[src/rtl/dmem_access_ctrl.sv]
// dmem_access_ctrl: data-memory access sequencer between the memory stage and a
// multi-cycle req/ack data memory. Word-aligns byte/halfword/word accesses with
// big-endian byte enables, formats load data, and stalls the pipeline while a
// bus transaction is outstanding.
// Optional feature: define DMEM_TIMEOUT_EN to abort BUSY after TIMEOUT_CYCLES
// cycles without mem_ack (bus_err_out pulse, rdata_out cleared).
module dmem_access_ctrl #(
    parameter int TIMEOUT_CYCLES = 255,
    parameter int TO_W           = 8
) (
    input  logic        clk,
    input  logic        reset,
    input  logic        MemWrite_in,
    input  logic        MemToReg_in,
    input  logic [0:31] addr_in,
    input  logic [0:31] wdata_in,
    input  logic [0:1]  DSize_in,
    input  logic        loadSign_in,
    output logic        stall_out,
    output logic [0:31] rdata_out,
    output logic        misalign_out,
    output logic        bus_err_out,
    output logic        mem_req,
    output logic        mem_we,
    output logic [0:31] mem_addr,
    output logic [0:3]  mem_be,
    output logic [0:31] mem_wdata,
    input  logic        mem_ack,
    input  logic [0:31] mem_rdata
);

    typedef enum logic [1:0] {IDLE, BUSY, DONE} stateType;

    stateType    state, nextState;
    logic        isAccess, isWord, isHalf, misaligned, accept;
    logic [0:3]  beNext;
    logic [0:31] wdataNext;
    logic [0:1]  sizeReg, offReg;
    logic        signReg, isLoadReg;
    logic [0:7]  loadByte;
    logic [0:15] loadHalf;
    logic [0:31] fmtData;
    logic        timeoutHit;

    // The counter width must be able to hold the abort threshold.
    if (TIMEOUT_CYCLES < 1 || TIMEOUT_CYCLES >= (1 << TO_W)) begin : gBadTimeoutCfg
        $error("dmem_access_ctrl: TO_W too narrow for TIMEOUT_CYCLES");
    end

    // Request decode; a simultaneous load and store request is treated as a store.
    assign isAccess   = MemWrite_in | MemToReg_in;
    assign isWord     = DSize_in[0];
    assign isHalf     = (DSize_in == 2'b01);
    assign misaligned = (isHalf & addr_in[31]) | (isWord & (addr_in[30:31] != 2'b00));
    assign accept     = (state == IDLE) & isAccess & ~misaligned;

    // Byte enables and lane-replicated store data for the incoming request.
    always_comb begin
        if (isWord) begin
            beNext    = 4'b1111;
            wdataNext = wdata_in;
        end else if (isHalf) begin
            beNext    = addr_in[30] ? 4'b0011 : 4'b1100;
            wdataNext = {2{wdata_in[16:31]}};
        end else begin
            beNext    = 4'b1000 >> addr_in[30:31];
            wdataNext = {4{wdata_in[24:31]}};
        end
    end

    // Lane extraction and sign/zero extension using the attributes latched at issue.
    always_comb begin
        loadByte = mem_rdata[{offReg, 3'b000} +: 8];
        loadHalf = offReg[0] ? mem_rdata[16:31] : mem_rdata[0:15];
        if (sizeReg[0]) begin
            fmtData = mem_rdata;
        end else if (sizeReg == 2'b01) begin
            fmtData = {{16{signReg & loadHalf[0]}}, loadHalf};
        end else begin
            fmtData = {{24{signReg & loadByte[0]}}, loadByte};
        end
    end

    // State register.
    always_ff @(posedge clk) begin
        // NOTE: sequential state uses non-blocking assignments so every register
        // samples pre-edge values regardless of block ordering.
        if (reset) state <= IDLE;
        else       state <= nextState;
    end

    // Next-state decode plus stall, request and misalignment outputs.
    always_comb begin
        // NOTE: every output gets a default first so no path infers a latch.
        nextState    = state;
        stall_out    = 1'b0;
        misalign_out = 1'b0;
        mem_req      = 1'b0;
        case (state)
            IDLE: begin
                if (isAccess) begin
                    if (misaligned) begin
                        misalign_out = 1'b1;
                    end else begin
                        stall_out = 1'b1;
                        nextState = BUSY;
                    end
                end
            end
            BUSY: begin
                stall_out = 1'b1;
                mem_req   = 1'b1;
                if (mem_ack || timeoutHit) nextState = DONE;
            end
            DONE:    nextState = IDLE;
            default: nextState = IDLE;
        endcase
    end

    // Bus-side registers, loaded once when an aligned request is accepted.
    always_ff @(posedge clk) begin
        // NOTE: these data registers are reset because every output must read 0
        // after reset, not merely the control state.
        if (reset) begin
            mem_addr  <= '0;
            mem_we    <= 1'b0;
            mem_be    <= '0;
            mem_wdata <= '0;
            sizeReg   <= '0;
            offReg    <= '0;
            signReg   <= 1'b0;
            isLoadReg <= 1'b0;
        end else if (accept) begin
            mem_addr  <= {addr_in[0:29], 2'b00};
            mem_we    <= MemWrite_in;
            mem_be    <= beNext;
            mem_wdata <= wdataNext;
            sizeReg   <= DSize_in;
            offReg    <= addr_in[30:31];
            signReg   <= loadSign_in;
            isLoadReg <= ~MemWrite_in;
        end
    end

    // Load result register: captured on ack for loads, cleared on abort, else held.
    always_ff @(posedge clk) begin
        if (reset) begin
            rdata_out <= '0;
        end else if ((state == BUSY) && mem_ack && isLoadReg) begin
            rdata_out <= fmtData;
        end else if (timeoutHit) begin
            rdata_out <= '0;
        end
    end

`ifdef DMEM_TIMEOUT_EN
    localparam logic [TO_W-1:0] TO_LAST = TO_W'(TIMEOUT_CYCLES - 1);

    logic [TO_W-1:0] toCnt;
    logic            busErrReg;

    // An ack in the final allowed cycle wins over the abort.
    assign timeoutHit  = (state == BUSY) && !mem_ack && (toCnt == TO_LAST);
    assign bus_err_out = busErrReg;

    // Timeout counter: cleared on entry to BUSY, counts BUSY cycles without ack.
    always_ff @(posedge clk) begin
        if (reset) begin
            toCnt <= '0;
        end else if (accept) begin
            toCnt <= '0;
        end else if ((state == BUSY) && !mem_ack) begin
            toCnt <= toCnt + 1'b1;
        end
    end

    // Error pulse registered on the abort edge, so it is high during DONE only.
    always_ff @(posedge clk) begin
        if (reset) busErrReg <= 1'b0;
        else       busErrReg <= timeoutHit;
    end
`else
    assign timeoutHit  = 1'b0;
    assign bus_err_out = 1'b0;
`endif

endmodule

[config.mk]
export PLATFORM = asap7
export DESIGN_NAME = dmem_access_ctrl
export DESIGN_NICKNAME = d
export VERILOG_FILES = /design/src/rtl/dmem_access_ctrl.sv
export SDC_FILE = /design/constraint.sdc
export NUM_CORES = 1
export LEC_CHECK = 0
export CORE_MARGIN = 1.2
export CORE_UTILIZATION = 60
export CORNER = BC
export CTS_CLUSTER_DIAMETER = 40
export DETAILED_ROUTE_END_ITERATION = 10
export DONT_BUFFER_PORTS = 1
export GPL_TIMING_DRIVEN = 1
export MAX_ROUTING_LAYER = M5
export PLACE_DENSITY = 0.78
export SYNTH_ARGS = -nofsm -noshare
export SYNTH_HDL_FRONTEND = slang
export SYNTH_SLANG_ARGS = --single-unit
[constraint.sdc]
# times in ps, capacitances in fF
create_clock -name clk -period 475 [get_ports clk]
set_clock_uncertainty 10 [all_clocks]
set_input_delay 95 -clock clk [delete_from_list [all_inputs] [get_ports clk]]
set_output_delay 95 -clock clk [all_outputs]
set_load 2 [all_outputs]
==> tab_implementation.tex, run 1 <==
\begin{tabular}{lr}
\hline
Metric & Value \\
\hline
\multicolumn{2}{l}{\textbf{Synth}} \\
\quad Share of async-settable or async-resettable flops after synthesis & 0\% \\
\quad Yosys synthesis warning count & 1 \\
\quad Count of mapped cells out of synthesis & 631 \\
\quad Syn avg cell area & 0.127 sq um \\
\quad Post-Syn Area & 80.2 sq um \\
\quad Number of synthesized register bits & 107 \\
\quad Library cells used by synthesis & 28 \\
\quad Post-synthesis sequential area ratio & 38.9\% \\
\quad Top FF cell, synth & DFFHQNx1\_ASAP7\_75t\_R \\
\multicolumn{2}{l}{\textbf{Global route}} \\
\quad Largest net degree at the start of global routing & 56 \\
\quad Total Routing Usage GR & 14.4\% \\
\quad M3 Resource Use GR & 19.7\% \\
\quad M4 usage in global routing & 6.24\% \\
\quad Number of global-route vias before repair & 5,208 \\
\quad Fraction of M2 tracks used by global routing & 21.9\% \\
\quad GR Overflow Total & 0 \\
\quad Busiest grt layer & M2 \\
\quad Global-route wire length before repair & 2720 um \\
\multicolumn{2}{l}{\textbf{Die}} \\
\quad Vertical extent of the die & 14.0 um \\
\quad DIE AREA & 195 sq um \\
\quad Effective utilization at floorplan & 61.5\% \\
\quad Core area & 130 sq um \\
\quad Horizontal extent of the die & 14.0 um \\
\quad \# rows & 42 \\
\quad IO Count & 209 \\
\multicolumn{2}{l}{\textbf{Power}} \\
\quad Net switching power & 0.000243 W \\
\quad Share of power burned in the clock network & 26.0\% \\
\quad Leakage & 43.8 nW \\
\quad Worst vdd rail ir drop & 3580 uV \\
\quad Total power density per cell area & 9530 mW/mm\^{}2 \\
\quad Sw frac & 31.5\% \\
\quad Fraction of power consumed by sequential logic & 51.4\% \\
\quad Share of power burned in combinational logic & 22.7\% \\
\quad Cell-internal power & 0.000528 W \\
\multicolumn{2}{l}{\textbf{Worst hold path}} \\
\quad Hold Startpoint & mem\_ack \\
\quad Number of stages on the worst hold path & 1 \\
\quad Hold Crit Class & in -> reg \\
\multicolumn{2}{l}{\textbf{Placement}} \\
\quad Number of port buffers & 0 \\
\quad HPWL after detailed placement & 1350 um \\
\quad Instance area at placement & 78.7 sq um \\
\quad Global placement routability congestion & 0.590 \\
\multicolumn{2}{l}{\textbf{Cells and area}} \\
\quad Number of nets in the layout & 695 \\
\quad Top library cells by usage in the layout, fill and taps aside & 118 x INVx1\_ASAP7\_75t\_R, 107 x DFFHQNx1\_ASAP7\_75t\_R, 83 x OA211x2\_ASAP7\_75t\_R \\
\quad Layout Cell Area excl Fill & 80.9 sq um \\
\quad Area growth, synth to finish & 0.909\% \\
\quad ANT cells & 0 \\
\quad Commonest non-fill, non-tap cell in the layout & INVx1\_ASAP7\_75t\_R \\
\quad Fraction of layout cells with a size suffix above 1 & 22.1\% \\
\quad Fill cell instance count of the final layout & 685 \\
\multicolumn{2}{l}{\textbf{CTS}} \\
\quad Post-cts hold buffer count & 0 \\
\quad Post-CTS Setup Bufs & 0 \\
\quad CTS Buf Count & 9 \\
\quad Clk Tree Root Cell & BUFx4\_ASAP7\_75t\_R \\
\quad Level count of the clock H-tree & 3 \\
\quad Clock latency on the worst-skew pair & 51 ps \\
\quad CTS-repair resized insts & 0 \\
\quad Sinks on the clock net & 107 \\
\quad Clock transition at the register clock pins on the worst setup and hold paths after CTS & 24 ps \\
\quad Buffer depth of the longest clock path & 2 \\
\quad CTS tree & done \\
\multicolumn{2}{l}{\textbf{Routing}} \\
\quad Total via count in the routed design & 5,518 \\
\quad Number of remaining DRC errors & 0 \\
\quad Number of DRC markers after the initial detailed-route iteration & 180 \\
\quad Via-to-Cell Ratio & 8.11 \\
\quad WL/cell & 2.66 um \\
\quad Routed WL & 1810 um \\
\quad DR pass1 iterations & 4 \\
\quad Antenna Nets Post-Route & 0 \\
\multicolumn{2}{l}{\textbf{STA}} \\
\quad Final setup violating endpoints & 0 \\
\quad Peak clock frequency supported by timing & 2990 MHz \\
\quad Max Slew Vio Count & 0 \\
\quad Number of hold violations in the final report & 0 \\
\quad Setup repair after global routing missed its margin & false \\
\quad Max-slew headroom at the worst pin & 54.8\% \\
\quad Clock period minus final worst setup slack & 334 ps \\
\quad Final total negative setup slack & 0 ps \\
\quad Share of the clock period used by the worst path & 70.4\% \\
\quad Transition at the pin with the smallest max-transition slack & 145 ps \\
\multicolumn{2}{l}{\textbf{Worst setup path}} \\
\quad Required time worst endpoint & 370 ps \\
\quad Arrival time worst endpoint & 229 ps \\
\quad Critical setup path kind & reg -> out \\
\quad Start point of the critical path & state[0] \\
\quad Crit end category & output pin \\
\quad Worst r2r src & offReg[0] \\
\quad Max Fanout on Critical Path & 33 \\
\quad Worst Reg2Reg Path Length in Cells & 5 \\
\quad Kind of launch point of the worst setup path & register \\
\multicolumn{2}{l}{\textbf{Status}} \\
\quad Run status & finished, final reports clean \\
\multicolumn{2}{l}{\textbf{Run}} \\
\quad Max-Cap Viols & 0 \\
\hline
\end{tabular}
==> power groups by stage <==
| stage | Combinational [W] | Clock (W) | Sequential (W) |
|---|---|---|---|
| final | 0.000175 | 0.000200 | 0.000396 |
| after global routing | 0.000183 | 0.000211 | 0.000398 |
| after CTS | 0.000175 | 0.000201 | 0.000396 |
| after detailed placement | 0.000174 | 0 | 0.000409 |
| after global placement | 0.000173 | 0 | 0.000409 |
| after floorplan | 0.000180 | 0 | 0.000403 |
==> cell type report <==
type	instances	area, sq um	area share, %
Multi-Input combinational cell	345	39.1	48.3
Tie cell	3	0.131	0.162
Tap cell	84	2.45	3.03
Sequential cell	107	31.2	38.6
Clock buffer	10	1.15	1.42
Timing Repair Buffer	6	0.583	0.721
Inverter	119	5.23	6.47
Clock inverter	6	1.04	1.28
==> metal layers <==
metal | up-vias | wire, um
M7 | - | 0
M2 | 2852 | 594
M6 | 0 | 0
M4 | 146 | 248
M1 | 2071 | -
M3 | 449 | 783
M5 | 0 | 180
==> Yosys cell counts (7+ instances only) <==
cell,count,share of area (%)
AND4x1_ASAP7_75t_R,7,0.89
AOI221x1_ASAP7_75t_R,16,4.1
INVx1_ASAP7_75t_R,118,6.4
AO221x1_ASAP7_75t_R,8,1.5
AOI211x1_ASAP7_75t_R,32,7.0
OR3x1_ASAP7_75t_R,10,1.1
BUFx3_ASAP7_75t_R,13,1.4
OA21x2_ASAP7_75t_R,15,1.9
OA211x2_ASAP7_75t_R,83,12
OAI21x1_ASAP7_75t_R,8,1.2
AO21x1_ASAP7_75t_R,64,7.0
AND3x1_ASAP7_75t_R,7,0.76
DFFHQNx1_ASAP7_75t_R,107,39
NAND2x1_ASAP7_75t_R,66,7.2
BUFx2_ASAP7_75t_R,44,4.0
NOR2x1_ASAP7_75t_R,7,0.76
==> flip-flops by register name (all words and copies together) (netlist names) <==
name,cells
mem_wdata,32
rdata_out,32
mem_addr,30
mem_be,4
offReg,2
sizeReg,2
state,2
isLoadReg,1
mem_we,1
signReg,1
==> cell families after synthesis <==
kind of cell    count (synthesis)  share of synthesized area, %
buf+inv                       178                          12.3
other cells                     1                        0.0546
simple gates                  115                          13.5
flops                         107                          38.9
compound gates                230                          35.2
==> per-stage QoR <==
stage	worst slack (ps)	instances	util, %	hold WS, ps	power, W
final	141	680	62.0	28.7	0.000771
after global routing	132	680	62.0	24.8	0.000791
after CTS	143	680	62.0	26.6	0.000772
after detailed placement	140	664	60.3	30.0	0.000583
after global placement	142	664	60.3	30.3	0.000582
after floorplan	159	633	-	29.0	0.000582
==> final timing paths <==
kind,slack [ps],to
max,141,misalign_out
min,29,state[1]
max reg2reg,167,rdata_out[5]
min reg2reg,31,mem_wdata[0]
==> worst max-delay path: stages (launching register included) <==
cell and delay [ps]:
DFFHQNx1_ASAP7_75t_R 46, OA211x2_ASAP7_75t_R 57, BUFx3_ASAP7_75t_R 37, AND3x1_ASAP7_75t_R 28
Power figures use the tool's default switching activity.
==> run 2: changes to the inputs <==
--- a/config.mk
+++ b/config.mk
@@ -5,8 +5,9 @@
 export SDC_FILE = /design/constraint.sdc
 export NUM_CORES = 1
 export LEC_CHECK = 0
+export ABC_AREA = 1
 export CORE_MARGIN = 1.2
-export CORE_UTILIZATION = 60
+export CORE_UTILIZATION = 57
 export CORNER = BC
 export CTS_CLUSTER_DIAMETER = 40
 export DETAILED_ROUTE_END_ITERATION = 10
==> constraint.sdc (replaced) <==
# times in ps, capacitances in fF
create_clock -name clk -period 300 [get_ports clk]
set_clock_uncertainty 10 [all_clocks]
set_input_delay 60 -clock clk [delete_from_list [all_inputs] [get_ports clk]]
set_output_delay 60 -clock clk [all_outputs]
set_load 2 [all_outputs]
==> run 2 against run 1 <==
Sequential power is 54% higher. Combinational power is 71% higher. Setup slack worse by 110 ps. First-iteration DRC count is 53% lower. Core utilization is 1.4 points higher. Die area is 11% higher. Synthesized area is 7.3% higher. Register-to-register slack worse by 94 ps. Non-clock buffer count is 68 higher. Total power is 61% higher. Flip-flop and latch count stayed put. Clock power is 65% higher. Critical endpoint is now stall_out.
==> tab_implementation.tex, run 2 <==
\begin{tabular}{lr}
\hline
Metric & Value \\
\hline
\multicolumn{2}{l}{\textbf{Status}} \\
\quad Run status & finished, final reports clean (unchanged) \\
\multicolumn{2}{l}{\textbf{Die}} \\
\quad Effective utilization at floorplan & 59.3\% (was 61.5\%) \\
\quad Core area & 145 sq um (was 130 sq um) \\
\quad IO Count & 209 (unchanged) \\
\quad Vertical extent of the die & 14.7 um (was 14.0 um) \\
\quad Horizontal extent of the die & 14.7 um (was 14.0 um) \\
\quad \# rows & 44 (was 42) \\
\quad DIE AREA & 216 sq um (was 195 sq um) \\
\multicolumn{2}{l}{\textbf{Worst setup path}} \\
\quad Arrival time worst endpoint & 199 ps (was 229 ps) \\
\quad Crit end category & output pin (unchanged) \\
\quad Required time worst endpoint & 230 ps (was 370 ps) \\
\quad Critical setup path kind & reg -> out (unchanged) \\
\quad Kind of launch point of the worst setup path & register (unchanged) \\
\quad Max Fanout on Critical Path & 15 (was 33) \\
\multicolumn{2}{l}{\textbf{Routing}} \\
\quad DR pass1 iterations & 4 (unchanged) \\
\quad Number of DRC markers after the initial detailed-route iteration & 84 (was 180) \\
\quad Total via count in the routed design & 6,006 (was 5,518) \\
\quad Antenna Nets Post-Route & 0 (unchanged) \\
\quad WL/cell & 2.18 um (was 2.66 um) \\
\quad Routed WL & 1880 um (was 1810 um) \\
\quad Via-to-Cell Ratio & 6.97 (was 8.11) \\
\quad Number of remaining DRC errors & 0 (unchanged) \\
\multicolumn{2}{l}{\textbf{Synth}} \\
\quad Syn avg cell area & 0.117 sq um (was 0.127 sq um) \\
\quad Top cell types by occurrence after synthesis & 147 x INVx1\_ASAP7\_75t\_R, 119 x AOI21x1\_ASAP7\_75t\_R, 107 x DFFHQNx1\_ASAP7\_75t\_R (was 118 x INVx1\_ASAP7\_75t\_R, 107 x DFFHQNx1\_ASAP7\_75t\_R, 83 x OA211x2\_ASAP7\_75t\_R) \\
\quad Share of the synthesized area in the top cell type & 36.3\% (was 38.9\%) \\
\quad Library cells used by synthesis & 21 (was 28) \\
\quad Number of synthesized register bits & 107 (unchanged) \\
\quad Count of mapped cells out of synthesis & 735 (was 631) \\
\quad Cell taking the most area after synthesis & DFFHQNx1\_ASAP7\_75t\_R (unchanged) \\
\quad Share of async-settable or async-resettable flops after synthesis & 0\% (unchanged) \\
\quad Dominant cell by count in the synthesized netlist & INVx1\_ASAP7\_75t\_R (unchanged) \\
\quad Top FF cell, synth & DFFHQNx1\_ASAP7\_75t\_R (unchanged) \\
\quad Synth top area cells & DFFHQNx1\_ASAP7\_75t\_R 36\%, AOI21x1\_ASAP7\_75t\_R 16\%, OAI21x1\_ASAP7\_75t\_R 9.2\%, NAND2x1\_ASAP7\_75t\_R 8.6\%, INVx1\_ASAP7\_75t\_R 7.5\% (was DFFHQNx1\_ASAP7\_75t\_R 39\%, OA211x2\_ASAP7\_75t\_R 12\%, NAND2x1\_ASAP7\_75t\_R 7.2\%, AO21x1\_ASAP7\_75t\_R 7.0\%, AOI211x1\_ASAP7\_75t\_R 7.0\%) \\
\quad Yosys synthesis warning count & 1 (unchanged) \\
\quad Post-synthesis sequential area ratio & 36.3\% (was 38.9\%) \\
\quad Post-Syn Area & 86.0 sq um (was 80.2 sq um) \\
\multicolumn{2}{l}{\textbf{STA}} \\
\quad Final setup violating endpoints & 0 (unchanged) \\
\quad Clock period minus final worst setup slack & 269 ps \\
\quad Setup repair after global routing missed its margin & false (unchanged) \\
\quad Final total negative setup slack & 0 ps (unchanged) \\
\quad Minimum setup slack in the final design & 31.1 ps (was 141 ps) \\
\quad Peak clock frequency supported by timing & 3720 MHz \\
\quad Max-slew headroom at the worst pin & 58.0\% (was 54.8\%) \\
\quad Number of hold violations in the final report & 0 (unchanged) \\
\quad Max Slew Vio Count & 0 (unchanged) \\
\quad Share of the clock period used by the worst path & 89.6\% \\
\quad Transition at the pin with the smallest max-transition slack & 134 ps (was 145 ps) \\
\multicolumn{2}{l}{\textbf{Global route}} \\
\quad GR Overflow Total & 0 (unchanged) \\
\quad Number of global-route vias before repair & 5,858 (was 5,208) \\
\quad Largest net degree at the start of global routing & 50 (was 56) \\
\quad Total Routing Usage GR & 13.8\% (was 14.4\%) \\
\quad Global-route wire length before repair & 2900 um (was 2720 um) \\
\multicolumn{2}{l}{\textbf{Cells and area}} \\
\quad Top library cells by usage in the layout, fill and taps aside & 146 x INVx1\_ASAP7\_75t\_R, 119 x AOI21x1\_ASAP7\_75t\_R, 107 x DFFHQNx1\_ASAP7\_75t\_R (was 118 x INVx1\_ASAP7\_75t\_R, 107 x DFFHQNx1\_ASAP7\_75t\_R, 83 x OA211x2\_ASAP7\_75t\_R) \\
\quad Area growth, synth to finish & 6.86\% (was 0.909\%) \\
\quad Number of nets in the layout & 873 (was 695) \\
\quad Fraction of layout cells with a size suffix above 1 & 20.0\% (was 22.1\%) \\
\quad ANT cells & 0 (unchanged) \\
\quad Commonest non-fill, non-tap cell in the layout & INVx1\_ASAP7\_75t\_R (unchanged) \\
\quad Registers with the highest flip-flop counts & mem\_wdata (32), rdata\_out (32), mem\_addr (30) (unchanged) \\
\multicolumn{2}{l}{\textbf{CTS}} \\
\quad Sinks on the clock net & 107 (unchanged) \\
\quad Buffer depth of the longest clock path & 2 (unchanged) \\
\quad Level count of the clock H-tree & 3 (unchanged) \\
\quad Clock latency on the worst-skew pair & 50 ps (was 51 ps) \\
\quad Clk Tree Root Cell & BUFx4\_ASAP7\_75t\_R (unchanged) \\
\quad Clock transition at the register clock pins on the worst setup and hold paths after CTS & 23 ps (was 24 ps) \\
\quad CTS Buf Count & 9 (unchanged) \\
\quad CTS tree & done (unchanged) \\
\multicolumn{2}{l}{\textbf{Placement}} \\
\quad Number of port buffers & 0 (unchanged) \\
\quad HPWL after detailed placement & 1410 um (was 1350 um) \\
\quad Global placement routability congestion & 0.603 (was 0.590) \\
\quad Worst setup slack after placement & 61.5 ps (was 140 ps) \\
\multicolumn{2}{l}{\textbf{Power}} \\
\quad Worst vdd rail ir drop & 3880 uV (was 3580 uV) \\
\quad Total power density per cell area & 13,500 mW/mm\^{}2 (was 9530 mW/mm\^{}2) \\
\quad Leakage & 51.5 nW (was 43.8 nW) \\
\multicolumn{2}{l}{\textbf{Worst hold path}} \\
\quad Hold Crit Class & in -> reg (unchanged) \\
\multicolumn{2}{l}{\textbf{Run}} \\
\quad Max-Cap Viols & 0 (unchanged) \\
\hline
\end{tabular}
-- run 2: stage by stage --
| step | util, % | power (W) | instances | hold slack (ps) | instance area [sq um] |
|---|---|---|---|---|---|
| after floorplan | - | 0.000903 | 737 | 25.1 | 86.1 |
| after global placement | 59.0 | 0.000902 | 788 | 26.1 | 85.6 |
| after detailed placement | 59.0 | 0.000907 | 788 | 26.2 | 85.6 |
| after CTS | 62.8 | 0.00124 | 849 | 0.00885 | 91.0 |
| after global routing | 63.4 | 0.00127 | 862 | 1.82 | 91.9 |
| final | 63.4 | 0.00124 | 862 | 4.02 | 91.9 |
-- run 2: where the power goes --
part,switching [W],total [W],internal [W]
logic,0.000193,0.000300,0.000107
clock network,0.000188,0.000330,0.000142
registers,0.0000228,0.000609,0.000586
total,0.000404,0.00124,0.000835
-- run 2: what timing repair did --
item | in CTS | in global routing
resized for setup | 0 | 0
setup buffers | 0 | 0
hold endpoints to repair | 43 | 13
hold buffers | 45 | 13
-- run 2: path summary, 6_finish.rpt --
check / from / endpoint / slack [ps] / cells after the start
worst max-delay path: state[0] / stall_out / 31 / 3
worst min-delay path: DSize_in[0] / sizeReg[0] / 4 / 2
worst max register to register: state[0] / mem_addr[25] / 73 / 5
worst min register to register: mem_addr[8] / mem_addr[8] / 27 / 1
-- run 2: worst max-delay path, stage by stage (launching register included) --
cell and delay (ps):
DFFHQNx1_ASAP7_75t_R 42, OA211x2_ASAP7_75t_R 43, NAND2x2_ASAP7_75t_R 40, NAND2x1_ASAP7_75t_R 19
-- run 2: final cells by class --
type | instances | area [sq um]
Multi-Input combinational cell | 424 | 43.3
Tie cell | 3 | 0.131
Sequential cell | 107 | 31.2
Inverter | 150 | 6.65
Clock buffer | 13 | 1.62
Tap cell | 88 | 2.57
Clock inverter | 3 | 0.525
Timing Repair Buffer | 74 | 5.92
Fill cell | 751 | 53.1
-- run 2: layer usage --
| metal | GRT usage (%) | wire length [um] |
|---|---|---|
| M4 | 4.95 | 233 |
| M6 | - | 0 |
| M3 | 20.7 | 872 |
| M2 | 20.9 | 624 |
| M7 | - | 0 |
| M5 | 5.42 | 149 |
-- run 2: cells by family (layout without fill, tap and decap cells) --
logic type	Yosys count	in the layout	share of synthesized area, %
AO/OA/AOI/OAI	285	285	35.9
flip-flops	107	107	36.3
AND/OR/NAND/NOR	139	139	14.4
buffers and inverters	203	240	13.3
other	1	3	0.0508
